[src/rtl/ads127l1x_cfg_pkg.sv]
// Shared constants, state encodings and frame builders for the ADS127L1x config sequencer.
package ads127l1x_cfg_pkg;

  localparam logic [2:0]  OP_WR     = 3'b010;
  localparam logic [2:0]  OP_RD     = 3'b001;
  localparam logic [15:0] NOP_FRAME = 16'h0000;

  localparam logic [3:0] ST_IDLE     = 4'd0;
  localparam logic [3:0] ST_RST_LOW  = 4'd1;
  localparam logic [3:0] ST_RST_WAIT = 4'd2;
  localparam logic [3:0] ST_FETCH    = 4'd3;
  localparam logic [3:0] ST_WR       = 4'd4;
  localparam logic [3:0] ST_RD_CMD   = 4'd5;
  localparam logic [3:0] ST_RD_DATA  = 4'd6;
  localparam logic [3:0] ST_VERIFY   = 4'd7;
  localparam logic [3:0] ST_NEXT     = 4'd8;
  localparam logic [3:0] ST_START    = 4'd9;
  localparam logic [3:0] ST_RUN      = 4'd10;
  localparam logic [3:0] ST_ERROR    = 4'd11;

  typedef enum logic [3:0] {
    StIdle    = ST_IDLE,
    StRstLow  = ST_RST_LOW,
    StRstWait = ST_RST_WAIT,
    StFetch   = ST_FETCH,
    StWr      = ST_WR,
    StRdCmd   = ST_RD_CMD,
    StRdData  = ST_RD_DATA,
    StVerify  = ST_VERIFY,
    StNext    = ST_NEXT,
    StStart   = ST_START,
    StRun     = ST_RUN,
    StError   = ST_ERROR
  } seq_state_e;

  typedef enum logic [1:0] {
    FrIdle,
    FrLead,
    FrShift,
    FrTrail
  } frame_state_e;

  // entry is {addr[4:0], data[7:0]}; the upper address bits are not encodable in a frame
  function automatic logic [15:0] wr_frame(input logic [12:0] entry);
    return {OP_WR, entry[12:8], entry[7:0]};
  endfunction

  function automatic logic [15:0] rd_frame(input logic [12:0] entry);
    return {OP_RD, entry[12:8], 8'h00};
  endfunction

endpackage

[src/rtl/ads127l1x_spi_frame.sv]
// One 16-bit SPI mode-1 transfer: MOSI launched on SCLK rise, MISO sampled on SCLK fall.
module ads127l1x_spi_frame
  import ads127l1x_cfg_pkg::*;
#(
  parameter int unsigned SCLK_DIV = 4
) (
  input  logic        clk,
  input  logic        rst,
  input  logic        start,
  input  logic [15:0] tx_word,
  input  logic        spi_miso,
  output logic        done,
  output logic [15:0] rx_word,
  output logic        spi_cs_n,
  output logic        spi_sclk,
  output logic        spi_mosi
);

  localparam int unsigned DIV_W = $clog2(SCLK_DIV);
  localparam logic [DIV_W-1:0] DIV_LAST = DIV_W'(SCLK_DIV - 1);

  frame_state_e     state_q, state_d;
  logic [DIV_W-1:0] div_q, div_d;
  logic [3:0]       bit_q, bit_d;
  logic [15:0]      tx_q, tx_d;
  logic [15:0]      rx_q, rx_d;
  logic             cs_n_q, cs_n_d;
  logic             sclk_q, sclk_d;
  logic             mosi_q, mosi_d;
  logic             done_q, done_d;
  logic             div_tick;

  assign div_tick = (div_q == DIV_LAST);

  always_comb begin
    state_d = state_q;
    div_d   = div_tick ? '0 : div_q + DIV_W'(1);
    bit_d   = bit_q;
    tx_d    = tx_q;
    rx_d    = rx_q;
    cs_n_d  = cs_n_q;
    sclk_d  = sclk_q;
    mosi_d  = mosi_q;
    done_d  = 1'b0;
    unique case (state_q)
      FrIdle: begin
        div_d = '0;
        if (start) begin
          state_d = FrLead;
          cs_n_d  = 1'b0;
          tx_d    = tx_word;
          bit_d   = '0;
        end
      end
      FrLead: begin
        if (div_tick) begin
          sclk_d  = 1'b1;
          mosi_d  = tx_q[15];
          tx_d    = {tx_q[14:0], 1'b0};
          state_d = FrShift;
        end
      end
      FrShift: begin
        if (div_tick) begin
          if (sclk_q) begin
            sclk_d = 1'b0;
            rx_d   = {rx_q[14:0], spi_miso};
            if (bit_q == 4'd15) state_d = FrTrail;
            else                bit_d   = bit_q + 4'd1;
          end else begin
            sclk_d = 1'b1;
            mosi_d = tx_q[15];
            tx_d   = {tx_q[14:0], 1'b0};
          end
        end
      end
      FrTrail: begin
        if (div_tick) begin
          cs_n_d  = 1'b1;
          mosi_d  = 1'b0;
          done_d  = 1'b1;
          state_d = FrIdle;
        end
      end
      default: state_d = FrIdle;
    endcase
  end

  always_ff @(posedge clk or posedge rst) begin
    if (rst) begin
      state_q <= FrIdle;
      div_q   <= '0;
      bit_q   <= '0;
      tx_q    <= '0;
      rx_q    <= '0;
      cs_n_q  <= 1'b1;
      sclk_q  <= 1'b0;
      mosi_q  <= 1'b0;
      done_q  <= 1'b0;
    end else begin
      state_q <= state_d;
      div_q   <= div_d;
      bit_q   <= bit_d;
      tx_q    <= tx_d;
      rx_q    <= rx_d;
      cs_n_q  <= cs_n_d;
      sclk_q  <= sclk_d;
      mosi_q  <= mosi_d;
      done_q  <= done_d;
    end
  end

  assign done     = done_q;
  assign rx_word  = rx_q;
  assign spi_cs_n = cs_n_q;
  assign spi_sclk = sclk_q;
  assign spi_mosi = mosi_q;

endmodule

[src/rtl/ads127l1x_config_sequencer.sv]
// ADS127L1x power-up / register-load / START sequencer.
// Optional register readback verification is enabled by ADS127L1X_CFG_READBACK_EN.
module ads127l1x_config_sequencer
  import ads127l1x_cfg_pkg::*;
#(
  parameter int unsigned SCLK_DIV        = 4,
  parameter int unsigned NUM_REGS        = 16,
  parameter int unsigned RST_LOW_CYCLES  = 64,
  parameter int unsigned RST_WAIT_CYCLES = 20000,
  parameter int unsigned CS_GAP_CYCLES   = 8
) (
  input  logic        SYS_CLK,
  input  logic        SYS_RST,
  input  logic        go,
  input  logic        halt,
  output logic [4:0]  cfg_index,
  input  logic [15:0] cfg_word,
  output logic        adc_reset_n,
  output logic        adc_start,
  output logic        spi_cs_n,
  output logic        spi_sclk,
  output logic        spi_mosi,
  input  logic        spi_miso,
  output logic        busy,
  output logic        running,
  output logic        error,
  output logic [4:0]  err_index
);

  localparam int unsigned CNT_MAX =
      (RST_LOW_CYCLES > RST_WAIT_CYCLES) ? RST_LOW_CYCLES : RST_WAIT_CYCLES;
  localparam int unsigned CNT_W = $clog2(CNT_MAX + 1);
  localparam int unsigned GAP_W = $clog2(CS_GAP_CYCLES + 1);
  localparam logic [GAP_W-1:0] GAP_MAX  = GAP_W'(CS_GAP_CYCLES);
  localparam logic [GAP_W-1:0] GAP_LAST = GAP_W'(CS_GAP_CYCLES - 1);
  localparam logic [4:0]       LAST_IDX = 5'(NUM_REGS - 1);

  seq_state_e       state_q, state_d, frame_next;
  logic [CNT_W-1:0] cnt_q, cnt_d;
  logic [GAP_W-1:0] gap_q, gap_d;
  logic             step_q, step_d;
  logic             halt_pend_q, halt_pend_d;
  logic [4:0]       idx_q, idx_d;
  logic [12:0]      cfg_q, cfg_d;
  logic             rst_n_q, rst_n_d;
  logic             start_q, start_d;
  logic             frame_start, frame_done, gap_ok;
  logic [15:0]      frame_tx, frame_rx;
  logic             unused_bits;

`ifdef ADS127L1X_CFG_READBACK_EN
  logic [7:0] rd_q, rd_d;
  logic [4:0] err_idx_q, err_idx_d;
  assign unused_bits = ^{frame_rx[15:8], cfg_word[15:13]};
`else
  assign unused_bits = ^{frame_rx, cfg_word[15:13]};
`endif

  ads127l1x_spi_frame #(
    .SCLK_DIV(SCLK_DIV)
  ) u_spi_frame (
    .clk     (SYS_CLK),
    .rst     (SYS_RST),
    .start   (frame_start),
    .tx_word (frame_tx),
    .spi_miso(spi_miso),
    .done    (frame_done),
    .rx_word (frame_rx),
    .spi_cs_n(spi_cs_n),
    .spi_sclk(spi_sclk),
    .spi_mosi(spi_mosi)
  );

  // CS-high time since the last frame; gates every frame launch and the NEXT state
  assign gap_d  = !spi_cs_n ? '0 : ((gap_q == GAP_MAX) ? gap_q : gap_q + GAP_W'(1));
  assign gap_ok = (gap_q >= GAP_LAST);

  always_comb begin
    frame_tx   = NOP_FRAME;
    frame_next = StNext;
    unique case (state_q)
      StWr: begin
        frame_tx = wr_frame(cfg_q);
`ifdef ADS127L1X_CFG_READBACK_EN
        frame_next = StRdCmd;
`endif
      end
`ifdef ADS127L1X_CFG_READBACK_EN
      StRdCmd: begin
        frame_tx   = rd_frame(cfg_q);
        frame_next = StRdData;
      end
      StRdData: frame_next = StVerify;
`endif
      default: ;
    endcase
  end

  always_comb begin
    state_d     = state_q;
    cnt_d       = (cnt_q == CNT_W'(CNT_MAX)) ? cnt_q : cnt_q + CNT_W'(1);
    step_d      = step_q;
    halt_pend_d = halt_pend_q;
    idx_d       = idx_q;
    cfg_d       = cfg_q;
    frame_start = 1'b0;
`ifdef ADS127L1X_CFG_READBACK_EN
    rd_d      = rd_q;
    err_idx_d = err_idx_q;
`endif
    unique case (state_q)
      StIdle: if (go && !halt) state_d = StRstLow;
      StRstLow: begin
        if (halt) state_d = StIdle;
        else if (cnt_q == CNT_W'(RST_LOW_CYCLES - 1)) state_d = StRstWait;
      end
      StRstWait: begin
        if (halt) state_d = StIdle;
        else if (cnt_q == CNT_W'(RST_WAIT_CYCLES - 1)) begin
          idx_d   = '0;
          state_d = StFetch;
        end
      end
      StFetch: begin
        // first cycle lets cfg_word settle after the index change, second latches it
        if (halt) state_d = StIdle;
        else if (!step_q) step_d = 1'b1;
        else begin
          cfg_d   = cfg_word[12:0];
          state_d = StWr;
        end
      end
`ifdef ADS127L1X_CFG_READBACK_EN
      StWr, StRdCmd, StRdData: begin
`else
      StWr: begin
`endif
        if (!step_q) begin
          if (halt) state_d = StIdle;
          else if (gap_ok) begin
            frame_start = 1'b1;
            step_d      = 1'b1;
          end
        end else begin
          if (halt) halt_pend_d = 1'b1;
          if (frame_done) begin
            state_d = (halt || halt_pend_q) ? StIdle : frame_next;
`ifdef ADS127L1X_CFG_READBACK_EN
            if (state_q == StRdData) rd_d = frame_rx[7:0];
`endif
          end
        end
      end
`ifdef ADS127L1X_CFG_READBACK_EN
      StVerify: begin
        if (halt) state_d = StIdle;
        else if (rd_q != cfg_q[7:0]) begin
          err_idx_d = idx_q;
          state_d   = StError;
        end else state_d = StNext;
      end
`endif
      StNext: begin
        if (halt) state_d = StIdle;
        else if (gap_ok) begin
          if (idx_q == LAST_IDX) state_d = StStart;
          else begin
            idx_d   = idx_q + 5'd1;
            state_d = StFetch;
          end
        end
      end
      StStart: state_d = halt ? StIdle : StRun;
      StRun, StError: begin
        if (halt) state_d = StIdle;
        else if (go) state_d = StRstLow;
      end
      default: state_d = StIdle;
    endcase
    if (state_d != state_q) begin
      cnt_d       = '0;
      step_d      = 1'b0;
      halt_pend_d = 1'b0;
    end
    rst_n_d = (state_d != StRstLow);
    start_d = (state_d == StStart) || (state_d == StRun);
  end

  always_ff @(posedge SYS_CLK or posedge SYS_RST) begin
    if (SYS_RST) begin
      state_q     <= StIdle;
      cnt_q       <= '0;
      gap_q       <= GAP_MAX;
      step_q      <= 1'b0;
      halt_pend_q <= 1'b0;
      idx_q       <= '0;
      cfg_q       <= '0;
      rst_n_q     <= 1'b1;
      start_q     <= 1'b0;
`ifdef ADS127L1X_CFG_READBACK_EN
      rd_q        <= '0;
      err_idx_q   <= '0;
`endif
    end else begin
      state_q     <= state_d;
      cnt_q       <= cnt_d;
      gap_q       <= gap_d;
      step_q      <= step_d;
      halt_pend_q <= halt_pend_d;
      idx_q       <= idx_d;
      cfg_q       <= cfg_d;
      rst_n_q     <= rst_n_d;
      start_q     <= start_d;
`ifdef ADS127L1X_CFG_READBACK_EN
      rd_q        <= rd_d;
      err_idx_q   <= err_idx_d;
`endif
    end
  end

  assign cfg_index   = idx_q;
  assign adc_reset_n = rst_n_q;
  assign adc_start   = start_q;
  assign busy        = !(state_q inside {StIdle, StRun, StError});
  assign running     = (state_q == StRun);
`ifdef ADS127L1X_CFG_READBACK_EN
  assign error       = (state_q == StError);
  assign err_index   = err_idx_q;
`else
  assign error       = 1'b0;
  assign err_index   = 5'd0;
`endif

endmodule

[config.mk]
export PLATFORM = ihp-sg13g2
export DESIGN_NAME = ads127l1x_config_sequencer
export DESIGN_NICKNAME = d
export VERILOG_FILES = /design/src/rtl/ads127l1x_cfg_pkg.sv /design/src/rtl/ads127l1x_spi_frame.sv /design/src/rtl/ads127l1x_config_sequencer.sv
export SDC_FILE = /design/constraint.sdc
export NUM_CORES = 1
export LEC_CHECK = 0
export ABC_CLOCK_PERIOD_IN_PS = 1700
export BUFFER_PORTS_ARGS = -buffer_cell sg13g2_buf_2
export CORE_ASPECT_RATIO = 0.6
export CORE_MARGIN = 20
export CORE_UTILIZATION = 35
export CTS_CLUSTER_SIZE = 5
export DETAILED_ROUTE_END_ITERATION = 10
export GPL_TIMING_DRIVEN = 1
export RECOVER_POWER = 100
export SETUP_SLACK_MARGIN = 0.3
export SYNTH_ARGS = -nofsm -noshare
export SYNTH_HDL_FRONTEND = slang
export SYNTH_SLANG_ARGS = --single-unit
[constraint.sdc]
create_clock -name SYS_CLK -period 1.7 [get_ports SYS_CLK]
set_clock_uncertainty 0.15 [all_clocks]
set_input_delay 0.17 -clock SYS_CLK [delete_from_list [all_inputs] [get_ports SYS_CLK]]
set_output_delay 0.17 -clock SYS_CLK [all_outputs]
set_load 0.005 [all_outputs]
# Yosys cells after proc, flatten, opt, wreduce, memory -nomap -nowiden
# Index checks and enable logic that the tools add are counted.
# word_totals
output_inout_bits,18
ff_bits,73
input_bits,21
elab_cells,164
# classes
add_sub_neg,5
n_mux,73
n_eq_ne,38
reduce_logical,29
magnitude_cmp,1
n_bitwise,1
# op_table
cell,count
2-to-1 mux 4 bit,23
2-to-1 mux 16 bit,4
case mux 16 bit (3 select lines),1
2-to-1 mux 15 bit,3
== test 4 bit (second input constant),8
case mux 4 bit (8 select lines),1
== test 15 bit (second input constant),2
2-to-1 mux 5 bit,5
2-to-1 mux 1 bit,21
inequality test 2 bit (second input constant),9
2-to-1 mux 2 bit,8
adder 15 x 1 -> 15 bit (second input constant),1
== test 15 x 6 -> 1 bit (second input constant),1
AND reduction 5 bit,3
nonzero test 2 bit,7
inequality test 2 x 1 -> 1 bit (second input constant),6
AND reduction 3 bit,4
AND reduction 6 bit,2
nonzero test 3 bit,4
case mux 5 bit (2 select lines),1
adder 4 x 1 -> 4 bit (second input constant),2
== test 4 x 2 -> 1 bit (second input constant),2
case mux 2 bit (4 select lines),1
case mux 4 bit (2 select lines),1
21 further kinds,27

# Longest topological paths before layout
# Gate-level depths: netlist of the first run.
# logic_depth
depth_word,8
depth_mapped,9
ltp_nobuf,6

# Modules after synthesis
# Synthesis of the first run repeated with hierarchy kept, for this count alone.
# unflattened
cells_unflattened,406
hier_area_um2,8170.0
# modules_own_cells
module,instances,seq_area_each_um2,cells_per_inst,area_per_inst_um2
ads127l1x_config_sequencer,1,2204.5,252,4470.5
ads127l1x_spi_frame,1,2155.5,154,3699.4

# Worst setup path after synthesis of the first run
# OpenSTA, ideal clock, no wires.
# synth_timing
path_kind,register -> register
startpoint,register cnt_q[1]
endpoint,register cnt_q[0]
path_stages_with_launch,9
period_less_slack_ps,1488
setup_ps,133
t_arrival_ps,1205
path_slack_ps,212
required_time_ps,1417
cell_sequence,dfrbpq_1 and4_2 and3_2 nand3_1 a221oi_1 a21o_1 buf_8 buf_16 a221oi_1
# synth_between
elab_chain_len,6
# synth_lines
element,line_no,source
from (decl),ads127l1x_config_sequencer.sv:39,"logic [CNT_W-1:0] cnt_q, cnt_d;"
from (signal assigned),ads127l1x_config_sequencer.sv:206,cnt_q <= cnt_d;
== test 15 bit / == test 15 x 6 -> 1 bit (equally long branches),"ads127l1x_config_sequencer.sv:119, ads127l1x_config_sequencer.sv:115",
"2-to-1 mux 4 bit, on equally long branches","ads127l1x_config_sequencer.sv:119, ads127l1x_config_sequencer.sv:115",
"2-to-1 mux 4 bit, on equally long branches","ads127l1x_config_sequencer.sv:118, ads127l1x_config_sequencer.sv:114",
case mux 4 bit (8 select lines),ads127l1x_config_sequencer.sv:111,unique case (state_q)
inequality test 4 bit,ads127l1x_config_sequencer.sv:180,if (state_d != state_q) begin
inequality test 2 x 1 -> 1 bit (no source line) / 2-to-1 mux 15 bit (equally long branches),--,
# Several ways; a longest one is shown, not always the timed one.
# A chain may end at the register's enable or synchronous reset.

# Worst setup path in the final report of the first run
# layout_timing
startpoint,register state_q[1]
endpoint,register cnt_q[13]
# layout_between
elab_chain_len,5
# layout_lines
element,line_no,source
from (decl),ads127l1x_config_sequencer.sv:38,"seq_state_e state_q, state_d, frame_next;"
from (signal assigned),ads127l1x_config_sequencer.sv:191,state_q <= StIdle;
from (signal assigned),ads127l1x_config_sequencer.sv:205,state_q <= state_d;
== test 4 bit (tied with other cells),ads127l1x_config_sequencer.sv:111,
OR reduction 2 bit (tied with other cells),ads127l1x_config_sequencer.sv:111,
case mux 4 bit (8 select lines) (*),ads127l1x_config_sequencer.sv:111,
via state_d[1],ads127l1x_config_sequencer.sv:38,
inequality test 4 bit (*),ads127l1x_config_sequencer.sv:180,
inequality test 2 x 1 -> 1 bit (no source line) / 2-to-1 mux 15 bit (equally long branches),--,
# Mark *: on every way through the listed nets, which the timed path passes. The rest lies on a longest branch.

==> metrics.cfg, run 1 <==
[cells_and_area]
final_area_mm2=0.00918
layout-drive-gt1-share=0.194
layout.nets=571
diodes=0
areaGrowthSynthToFinish_pct=30.2

[grt]
track_usage=0.0558
grt.overflow.total=0
grt_max_degree=17
grt_pass1_wl_mm=21.7
grt_pass1_vias=3428
antenna_found_initial=0

[sta]
setup_viol=0
worstMarginPinSlew_ns=0.257
period_minus_slack_ns=1.58
min_period_over_period=0.928
max_clock_freq_ghz=0.634
rsz0062_at_grt=true
relSlewSlack=0.898
drv_fanout=1
finalSetupTns_ns=0
final_max_slew_viol_count=0
setup_slack_ns=0.122
hold_violations=0

[min_path]
hold_class=primary input to register

[status]
status=finished, violations left
violations=max-fanout violations

[clocking]
cts_made_buffers=17
htreeDepth=4
root_buffer=buf_8
clk_transition_reported_paths_ns=0.03
cts_tree=built
clockBufferDepth=2
clk_latency_ns=0.30
numClockSinks=73

[synthesis]
synth_cell_types=36
syn_area_per_cell_um2=17.3
synth_cells=408
synth-xor-area-share=0.0411
synth_comb_area_leader=simple AND/OR/NAND/NOR gates
ys.flop_type=dfrbpq_1
muxShareOfSynthArea=0.0437
yosysWarnings=1
synth_compound_area_frac=0.128
ys_seq_area_frac=0.507
yosys.area_share.simple=0.215
syn-cell-area_mm2=0.00706
synth.ff_latch_count=73

[die]
dieArea_mm2=0.0335
fp.coreArea_mm2=0.0194
tapCellCount=0
die_y_um=150
start_util=0.365
num_rows=28
die_w_um=223
num_io_pins=39

[place]
port-buffer-count=28
placed_cell_area_mm2=0.00748
post-place-ws_ns=-0.0312
place_congestion=0.484
place_hpwl_mm=9.80

[drt]
viasPerCell=6.18
wl_metal4_um=332
ant_nets=0
drt_iter0_markers=202
vias=3480
drc=0
wl_mm=14.3
post_drt_wl_per_cell_um=25.4
wl_metal2_mm=7.27
first_pass_iters=4
wl_metal3_mm=6.70

[worst_setup_path]
endpoint=cnt_q[13]$_DFFE_PP0P_
worstPathArrival_ns=1.59
end_kind=register
required_ns=1.71
rr_worst_depth=9
reg2reg_from=state_q[1]$_DFF_PP0_
worstSetupStartpoint=state_q[1]$_DFF_PP0_
rrSetupSlack_ns=0.12
path_class=register to register
cp-start-kind=register
cp_max_fo=7
reg2reg_to=cnt_q[13]$_DFFE_PP0P_

[power]
ir_worst_vdd_v=0.00891
fin_total_pwr_mw=6.22
powerDensity_mw_per_mm2=677
p_leak_nw=700

[flow_run]
drv_cap=0

==> how the worst min path moves through the flow <==
stage                                           from                                to  slack, ns  cells after the start
finish                                            go               adc_start$_DFF_PP0_       0.08                      4
global route                                      go               adc_start$_DFF_PP0_       0.07                      4
CTS                                               go               adc_start$_DFF_PP0_       0.05                      4
detailed placement          cfg_index[4]$_DFFE_PP0P_          cfg_index[4]$_DFFE_PP0P_       0.13                      2
global placement    u_spi_frame.bit_q[3]$_DFFE_PP0P_  u_spi_frame.bit_q[3]$_DFFE_PP0P_       0.13                      2
floorplan           u_spi_frame.tx_q[14]$_DFFE_PP0P_  u_spi_frame.tx_q[15]$_DFFE_PP0P_       0.12                      2
==> metal layers <==
metal | up-vias | share of wire | track usage
Metal1 | 1800 | - | -
Metal2 | 1589 | 0.51 | 0.130
Metal3 | 91 | 0.47 | 0.0969
Metal4 | 0 | 0.023 | 0
Metal5 | - | 0 | 0
==> registers in the layout, indices dropped and copies added, names as in the netlist <==
register              flops
u_spi_frame.bit_q         4
halt_pend_q               1
state_q                   4
adc_reset_n               1
gap_q                     4
adc_start                 1
step_q                    1
u_spi_frame.spi_mosi      1
cfg_q                    13
u_spi_frame.state_q       2
u_spi_frame.done          1
u_spi_frame.spi_sclk      1
u_spi_frame.div_q         2
u_spi_frame.spi_cs_n      1
cfg_index                 5
u_spi_frame.tx_q         16
cnt_q                    15
==> where the power goes <==
group / switching, mW / internal [mW] / total [mW]
Combinational: 0.597 / 0.506 / 1.10
Clock: 0.618 / 1.47 / 2.09
Sequential: 0.186 / 2.84 / 3.03
==> cell usage after synthesis (13+ instances only) <==
cell | number | share of area
buf_1 | 17 | 0.017
o21ai_1 | 25 | 0.032
a221oi_1 | 18 | 0.037
a21oi_1 | 22 | 0.028
dfrbpq_1 | 73 | 0.51
inv_1 | 14 | 0.011
mux2_1 | 17 | 0.044
xnor2_1 | 13 | 0.027
a22oi_1 | 15 | 0.023
nand2_1 | 20 | 0.021
and2_1 | 22 | 0.028
nor2_1 | 34 | 0.035
nand3_1 | 33 | 0.042
==> per-stage QoR <==
stage,cells,hold slack (ns),util
6_report,563,0.0762,0.475
5_1_grt,563,0.0747,0.475
4_1_cts,543,0.0517,0.463
3_5_place_dp,465,0.130,0.386
3_3_place_gp,465,0.130,0.386
2_1_floorplan,413,0.116,-
==> layout by cell type, fill, tap and decap left out, types with 2 or more instances in the layout <==
cell type	count
buf_4	4
xor2_1	7
nor3_1	5
and4_1	4
nand3b_1	3
or3_1	2
nand2_2	3
nand2_1	17
nor2b_1	4
nand2b_1	9
mux2_1	17
buf_16	17
a21oi_1	14
nor4_2	3
and2_1	22
nand3_1	33
and3_1	3
dfrbpq_1	58
o21ai_1	25
a22oi_1	15
nand4_1	8
buf_2	32
or2_1	4
nor2_1	25
buf_8	7
xnor2_1	13
buf_1	102
tielo	6
a21oi_2	9
a221oi_1	18
dfrbpq_2	15
nor4_1	3
dlygate4sd3_1	15
a21o_2	3
nor3_2	4
inv_1	21
nor2_2	9
==> critical path: stages (launching register included) <==
cell	delay, ns
dfrbpq_2	0.22
buf_4	0.11
nand2b_2	0.12
nor4_2	0.16
nand4_1	0.17
nand4_1	0.09
nand2b_1	0.09
buf_4	0.11
buf_1	0.13
a221oi_1	0.09
==> layout make-up <==
class / count / area, µm²
fill: 1138 / 10200
sequential: 73 / 3600
multi-input combinational: 286 / 3150
timing repair buffer: 152 / 1460
clock buffer: 25 / 807
inverter: 14 / 76.2
tie: 6 / 43.5
clock inverter: 7 / 38.1
==> kinds of logic after synthesis <==
kind of cell | after synthesis
mux | 17
xor+xnor | 20
flops | 73
buf+inv | 48
simple gates | 165
other cells | 1
compound gates | 84
==> what timing repair did <==
action,CTS,global route
setup endpoints to repair,49,55
hold endpoints to repair,16,0
hold buffers,15,0
gates resized for setup,40,47
setup buffers,31,20
pin swaps,20,25
gates cloned,0,0
Note: power is estimated with default switching activity, not from simulation.
==> inputs of run 2 (changes only) <==
--- a/config.mk
+++ b/config.mk
@@ -5,7 +5,7 @@
 export SDC_FILE = /design/constraint.sdc
 export NUM_CORES = 1
 export LEC_CHECK = 0
-export ABC_CLOCK_PERIOD_IN_PS = 1700
+export ABC_CLOCK_PERIOD_IN_PS = 1600
 export BUFFER_PORTS_ARGS = -buffer_cell sg13g2_buf_2
 export CORE_ASPECT_RATIO = 0.6
 export CORE_MARGIN = 20
==> constraint.sdc (replaced) <==
create_clock -name SYS_CLK -period 1.6 [get_ports SYS_CLK]
set_clock_uncertainty 0.15 [all_clocks]
set_input_delay 0.16 -clock SYS_CLK [delete_from_list [all_inputs] [get_ports SYS_CLK]]
set_output_delay 0.16 -clock SYS_CLK [all_outputs]
set_load 0.005 [all_outputs]
==> run 2 against run 1 <==
  * The run still ends with max-fanout violations unresolved
  * Critical endpoint is now cnt_q[4]$_DFFE_PP0P_
  * Count of clock-buffer cells in the layout did not move
  * Sequential share of layout area fell by 1.0 points
  * Combinational power rose by 20%
  * Clock power is 6% higher
  * Largest power group unchanged
  * Core utilization increased by 1.3 points
  * Sequential power is 7% higher
  * Final cell count grew 1.2%
==> metrics.cfg, run 2 (synthesis results as in run 1) <==
[die]
fp.coreArea_mm2=0.0194
num_io_pins=39
tapCellCount=0
die_y_um=150
dieArea_mm2=0.0335
die_w_um=223
start_util=0.365
num_rows=28

[clocking]
clockBufferDepth=2
htreeDepth=4
cts_tree=built
clk_transition_reported_paths_ns=0.03
root_buffer=buf_8
cts_made_buffers=17
numClockSinks=73
clk_latency_ns=0.30

[worst_setup_path]
rr_worst_depth=8
end_kind=register
cp_num_buf_inv=2
cp-start-kind=register
crit_path_frequent_cell=a221oi_1
cp_top_family=simple AND/OR/NAND/NOR gates
crit_slowest_cell=nand4_1
cp.depth=8
worstPathArrival_ns=1.59
cp_max_fo=4
endpoint=cnt_q[4]$_DFFE_PP0P_
required_ns=1.61
path_cells=nor3_2 > nand4_1 > nor4_2 > a221oi_1 > a21o_2 > buf_2 > buf_8 > a221oi_1
rrSetupSlack_ns=0.01
worstSetupStartpoint=cnt_q[6]$_DFFE_PP0P_
reg2reg_from=cnt_q[6]$_DFFE_PP0P_
critPathMaxStageDelay_ns=0.22
reg2reg_to=cnt_q[4]$_DFFE_PP0P_
path_class=register to register

[sta]
worstMarginPinSlew_ns=0.270
final_max_slew_viol_count=0
setup_viol=0
min_period_over_period=0.992
holdWs_ns=0.0748
relSlewSlack=0.892
period_minus_slack_ns=1.59
drv_fanout=1
max_clock_freq_ghz=0.630
rsz0062_at_grt=true
hold_violations=0
finalSetupTns_ns=0

[place]
place_congestion=0.489
place_hpwl_mm=9.67
port-buffer-count=28

[status]
status=finished, violations left
violations=max-fanout violations

[power]
fin_total_pwr_mw=6.77
sw_frac_of_total=0.224
p_leak_nw=693
ir_worst_vdd_v=0.00528
p_sw_mw=1.51
power.internal_mw=5.25
pwr-share-clk=0.328
powerDensity_mw_per_mm2=717
comb_power_share=0.195
sequentialPowerShare=0.477

[drt]
wl_metal3_mm=6.73
wl_metal4_um=344
drc=0
first_pass_iters=4
highest_layer=Metal4
vias=3477
wl_metal2_mm=7.11
post_drt_wl_per_cell_um=24.9
wl_mm=14.2
ant_nets=0
drt_iter0_markers=195
viasPerCell=6.10

[min_path]
hold_class=primary input to register

[cells_and_area]
largest_reg_flops=16
layout_common_cells=buf_1 (102), dfrbpq_1 (58), nand3_1 (33)
final_util=0.488
regMostFlops=u_spi_frame.tx_q
areaGrowthSynthToFinish_pct=33.7
final_common_cell=buf_1
layout-drive-gt1-share=0.221
diodes=0
layout.nets=578
reg.largest.list=u_spi_frame.tx_q: 16 flops, cnt_q: 15 flops, cfg_q: 13 flops

[grt]
grt_pass1_vias=3622
grt_pass1_wl_mm=21.7
antenna_found_initial=0
grt.overflow.total=0
track_usage=0.0561
grt_max_degree=17

[flow_run]
drv_cap=0

==> run 2: cell type report <==
cell class	count	area, µm²
flip-flops and latches	73	3600
clock inverters	7	38.1
tie cells	6	43.5
multi-input cells	286	3200
inverters	14	78.0
repair buffers	159	1670
fillers	1098	9920
clock buffers	25	807
==> run 2: metrics by stage <==
step,instances,instance area [µm²],setup WS (ns)
finish,570,9440,0.0126
detailed placement,477,7620,0.0118
CTS,554,9210,0.0689
global route,570,9440,-0.0461
global placement,477,7620,0.0245
floorplan,413,7100,0.152
==> run 2: routing by layer <==
metal,up-vias,global-route usage
Metal1,1815,-
Metal4,0,0.00109
Metal5,-,0
Metal3,78,0.0976
Metal2,1584,0.130
==> run 2: worst min path at each step <==
stage,startpoint,end,slack [ns],cells after the start
3_5_place_dp,u_spi_frame.tx_q[12]$_DFFE_PP0P_,u_spi_frame.tx_q[13]$_DFFE_PP0P_,0.13,2
5_1_grt,go,adc_start$_DFF_PP0_,0.07,4
3_3_place_gp,u_spi_frame.div_q[0]$_DFF_PP0_,u_spi_frame.div_q[0]$_DFF_PP0_,0.13,1
2_1_floorplan,u_spi_frame.tx_q[14]$_DFFE_PP0P_,u_spi_frame.tx_q[15]$_DFFE_PP0P_,0.12,2
4_1_cts,go,adc_start$_DFF_PP0_,0.05,4
6_report,go,adc_start$_DFF_PP0_,0.07,4
==> run 2: power by group through the flow <==
stage / clock, mW / sequential [mW] / combinational (mW)
2_1_floorplan: 0 / 3.17 / 0.692
3_3_place_gp: 0 / 3.23 / 0.929
3_5_place_dp: 0 / 3.24 / 0.954
4_1_cts: 2.25 / 3.22 / 1.22
5_1_grt: 2.33 / 3.26 / 1.44
6_report: 2.22 / 3.23 / 1.32
==> run 2: what timing repair did <==
| action | 4_1_cts | 5_1_grt |
|---|---|---|
| hold endpoints to repair | 14 | 0 |
| setup endpoints to repair | 55 | 57 |
| setup buffers | 31 | 16 |
| gates cloned | 0 | 0 |
| pin swaps | 23 | 19 |
| gates resized for setup | 50 | 32 |
| hold buffers | 14 | 0 |
==> run 2: worst reg2reg max path, stage delays in order (launching register included) <==
cell and delay [ns]:
dfrbpq_2 0.19, nor3_2 0.11, nand4_1 0.22, nor4_2 0.16, a221oi_1 0.10, a21o_2 0.21
buf_2 0.10, buf_8 0.07, a221oi_1 0.13
==> inputs of run 3 (changes only) <==
--- a/config.mk
+++ b/config.mk
@@ -6,10 +6,11 @@
 export NUM_CORES = 1
 export LEC_CHECK = 0
 export ABC_CLOCK_PERIOD_IN_PS = 1600
-export BUFFER_PORTS_ARGS = -buffer_cell sg13g2_buf_2
+export BUFFER_PORTS_ARGS = -buffer_cell sg13g2_buf_4
 export CORE_ASPECT_RATIO = 0.6
 export CORE_MARGIN = 20
 export CORE_UTILIZATION = 35
+export CTS_BUF_LIST = sg13g2_buf_16
 export CTS_CLUSTER_SIZE = 5
 export DETAILED_ROUTE_END_ITERATION = 10
 export GPL_TIMING_DRIVEN = 1
==> run 3 against run 2 <==
  * The flow still finishes with violations (max-fanout violations)
  * Global-route usage rose by 0.21 points
  * Clock power barely moved
  * Via count rose by 2.1%
  * Die area did not move
  * Critical endpoint is now cnt_q[10]$_DFFE_PP0P_
  * Largest power group unchanged
  * First-iteration DRC count rose by 18%
  * Worst setup slack improved by 0.037 ns
==> metrics.cfg, run 3 (synthesis results as in run 1) <==
[clocking]
clk_latency_ns=0.21
clk_transition_reported_paths_ns=0.03
clockBufferDepth=2
numClockSinks=73
cts_made_buffers=17
cts_tree=built
htreeDepth=4
root_buffer=buf_16

[drt]
viasPerCell=6.17
wl_mm=14.8
drt_iter0_markers=230
post_drt_wl_per_cell_um=25.7
drc=0
vias=3549
ant_nets=0
first_pass_iters=4

[place]
place_hpwl_mm=9.97
port-buffer-count=28
place_congestion=0.487
post-place-ws_ns=0.0419

[worst_setup_path]
path_cells=buf_2 > and2_1 > o21ai_1 > o21ai_1 > a221oi_1 > a21o_2 > buf_8 > a221oi_1
end_kind=register
crit_slowest_cell=dfrbpq_2
path_class=register to register
cp_num_buf_inv=2
worstSetupStartpoint=state_q[3]$_DFF_PP0_
cp_top_family=compound AO/OA/AOI/OAI gates
reg2reg_from=state_q[3]$_DFF_PP0_
cp-start-kind=register
rrSetupSlack_ns=0.05
endpoint=cnt_q[10]$_DFFE_PP0P_
required_ns=1.50
reg2reg_to=cnt_q[10]$_DFFE_PP0P_
cp.depth=8
critPathMaxStageDelay_ns=0.23
cp_max_fo=7
rr_worst_depth=8
worstPathArrival_ns=1.46

[cells_and_area]
final_util=0.500
reg.largest.list=u_spi_frame.tx_q: 16 flops, cnt_q: 15 flops, cfg_q: 13 flops
nFillCells=1091
largest_reg_flops=16
layout.nets=583
layout_common_cells=buf_1 (83), dfrbpq_1 (62), nand3_1 (33)
diodes=0
layout-drive-gt1-share=0.221
final_common_cell=buf_1
regMostFlops=u_spi_frame.tx_q
areaGrowthSynthToFinish_pct=37.1

[status]
violations=max-fanout violations
status=finished, violations left

[power]
pwr-share-clk=0.326
power.internal_mw=5.29
sw_frac_of_total=0.226
comb_power_share=0.202
powerDensity_mw_per_mm2=706
ir_worst_vdd_v=0.0112
sequentialPowerShare=0.472
p_sw_mw=1.54
p_leak_nw=681

[flow_run]
drv_cap=0

[sta]
relSlewSlack=0.888
period_minus_slack_ns=1.55
setup_slack_ns=0.0491
rsz0062_at_grt=true
max_clock_freq_ghz=0.645
setup_viol=0
final_max_slew_viol_count=0
min_period_over_period=0.969
drv_fanout=1
hold_violations=0
worstMarginPinSlew_ns=0.282

[die]
die_w_um=223
dieArea_mm2=0.0335
num_rows=28
num_io_pins=39
tapCellCount=0
start_util=0.365
die_y_um=150
fp.coreArea_mm2=0.0194

[grt]
grt_pass1_wl_mm=22.5
grt.overflow.total=0
grt_pass1_vias=3584
antenna_found_initial=0
track_usage=0.0582
grt_max_degree=17

[min_path]
hold_class=register to register

-- run 3: power groups by stage --
stage	clock network, mW	logic [mW]	registers, mW
after floorplan	0	0.692	3.17
after global placement	0	1.00	3.23
after detailed placement	0	1.03	3.25
after CTS	2.25	1.29	3.24
after global routing	2.33	1.50	3.26
final	2.22	1.38	3.23
-- run 3: worst min-delay path by stage --
stage / startpoint / endpoint / slack [ns] / cells past startpoint
final: cfg_index[4]$_DFFE_PP0P_ / cfg_index[4]$_DFFE_PP0P_ / 0.13 / 2
after global routing: go / adc_start$_DFF_PP0_ / 0.15 / 4
after CTS: SYS_RST / cfg_q[3]$_DFFE_PP0P_ / 0.05 / 2
after detailed placement: cfg_index[4]$_DFFE_PP0P_ / cfg_index[4]$_DFFE_PP0P_ / 0.14 / 2
after global placement: u_spi_frame.tx_q[14]$_DFFE_PP0P_ / u_spi_frame.tx_q[15]$_DFFE_PP0P_ / 0.12 / 2
after floorplan: u_spi_frame.tx_q[14]$_DFFE_PP0P_ / u_spi_frame.tx_q[15]$_DFFE_PP0P_ / 0.12 / 2
-- run 3: worst register-to-register path, delay by kind of cell (launching register included) --
| kind | cells | stage delay, ns |
|---|---|---|
| simple gates | 1 | 0.12 |
| flops | 1 | 0.23 |
| compound gates | 5 | 0.67 |
| buf+inv | 2 | 0.21 |
-- run 3: per-stage QoR --
stage	hold slack, ns	instances	setup TNS (ns)	total power, mW	area [µm²]
floorplan	0.116	413	0	3.87	7100
global placement	0.123	482	0	4.23	7820
detailed placement	0.137	482	0	4.27	7820
CTS	0.0516	549	0	6.78	9420
global route	0.150	575	-0.0747	7.09	9670
finish	0.134	575	0	6.83	9670
-- run 3: what timing repair did --
action                                  4_1_cts  5_1_grt
hold buffers                                 14        0
pin swaps                                    22       25
gates resized for setup                      58       46
setup buffers                                21       26
endpoints found under the setup margin       53       62
hold endpoints to repair                     14        0
-- run 3: per-layer routing --
| metal | part of all wire | global-route usage | vias to the layer above | routed length [µm] |
|---|---|---|---|---|
| Metal5 | 0 | 0 | - | 0 |
| Metal4 | 0.019 | 0 | 0 | 275 |
| Metal3 | 0.47 | 0.101 | 71 | 6960 |
| Metal2 | 0.51 | 0.136 | 1658 | 7540 |
| Metal1 | - | - | 1820 | - |
-- run 3: layout make-up --
| class | count | area [µm²] | share of cell area |
|---|---|---|---|
| Clock buffer | 17 | 771 | 0.0797 |
| Clock inverter | 15 | 81.6 | 0.00844 |
| Inverter | 14 | 78.0 | 0.00807 |
| Multi-Input combinational cell | 286 | 3200 | 0.331 |
| Sequential cell | 73 | 3600 | 0.372 |
| Tie cell | 6 | 43.5 | 0.00450 |
| Timing Repair Buffer | 164 | 1900 | 0.197 |
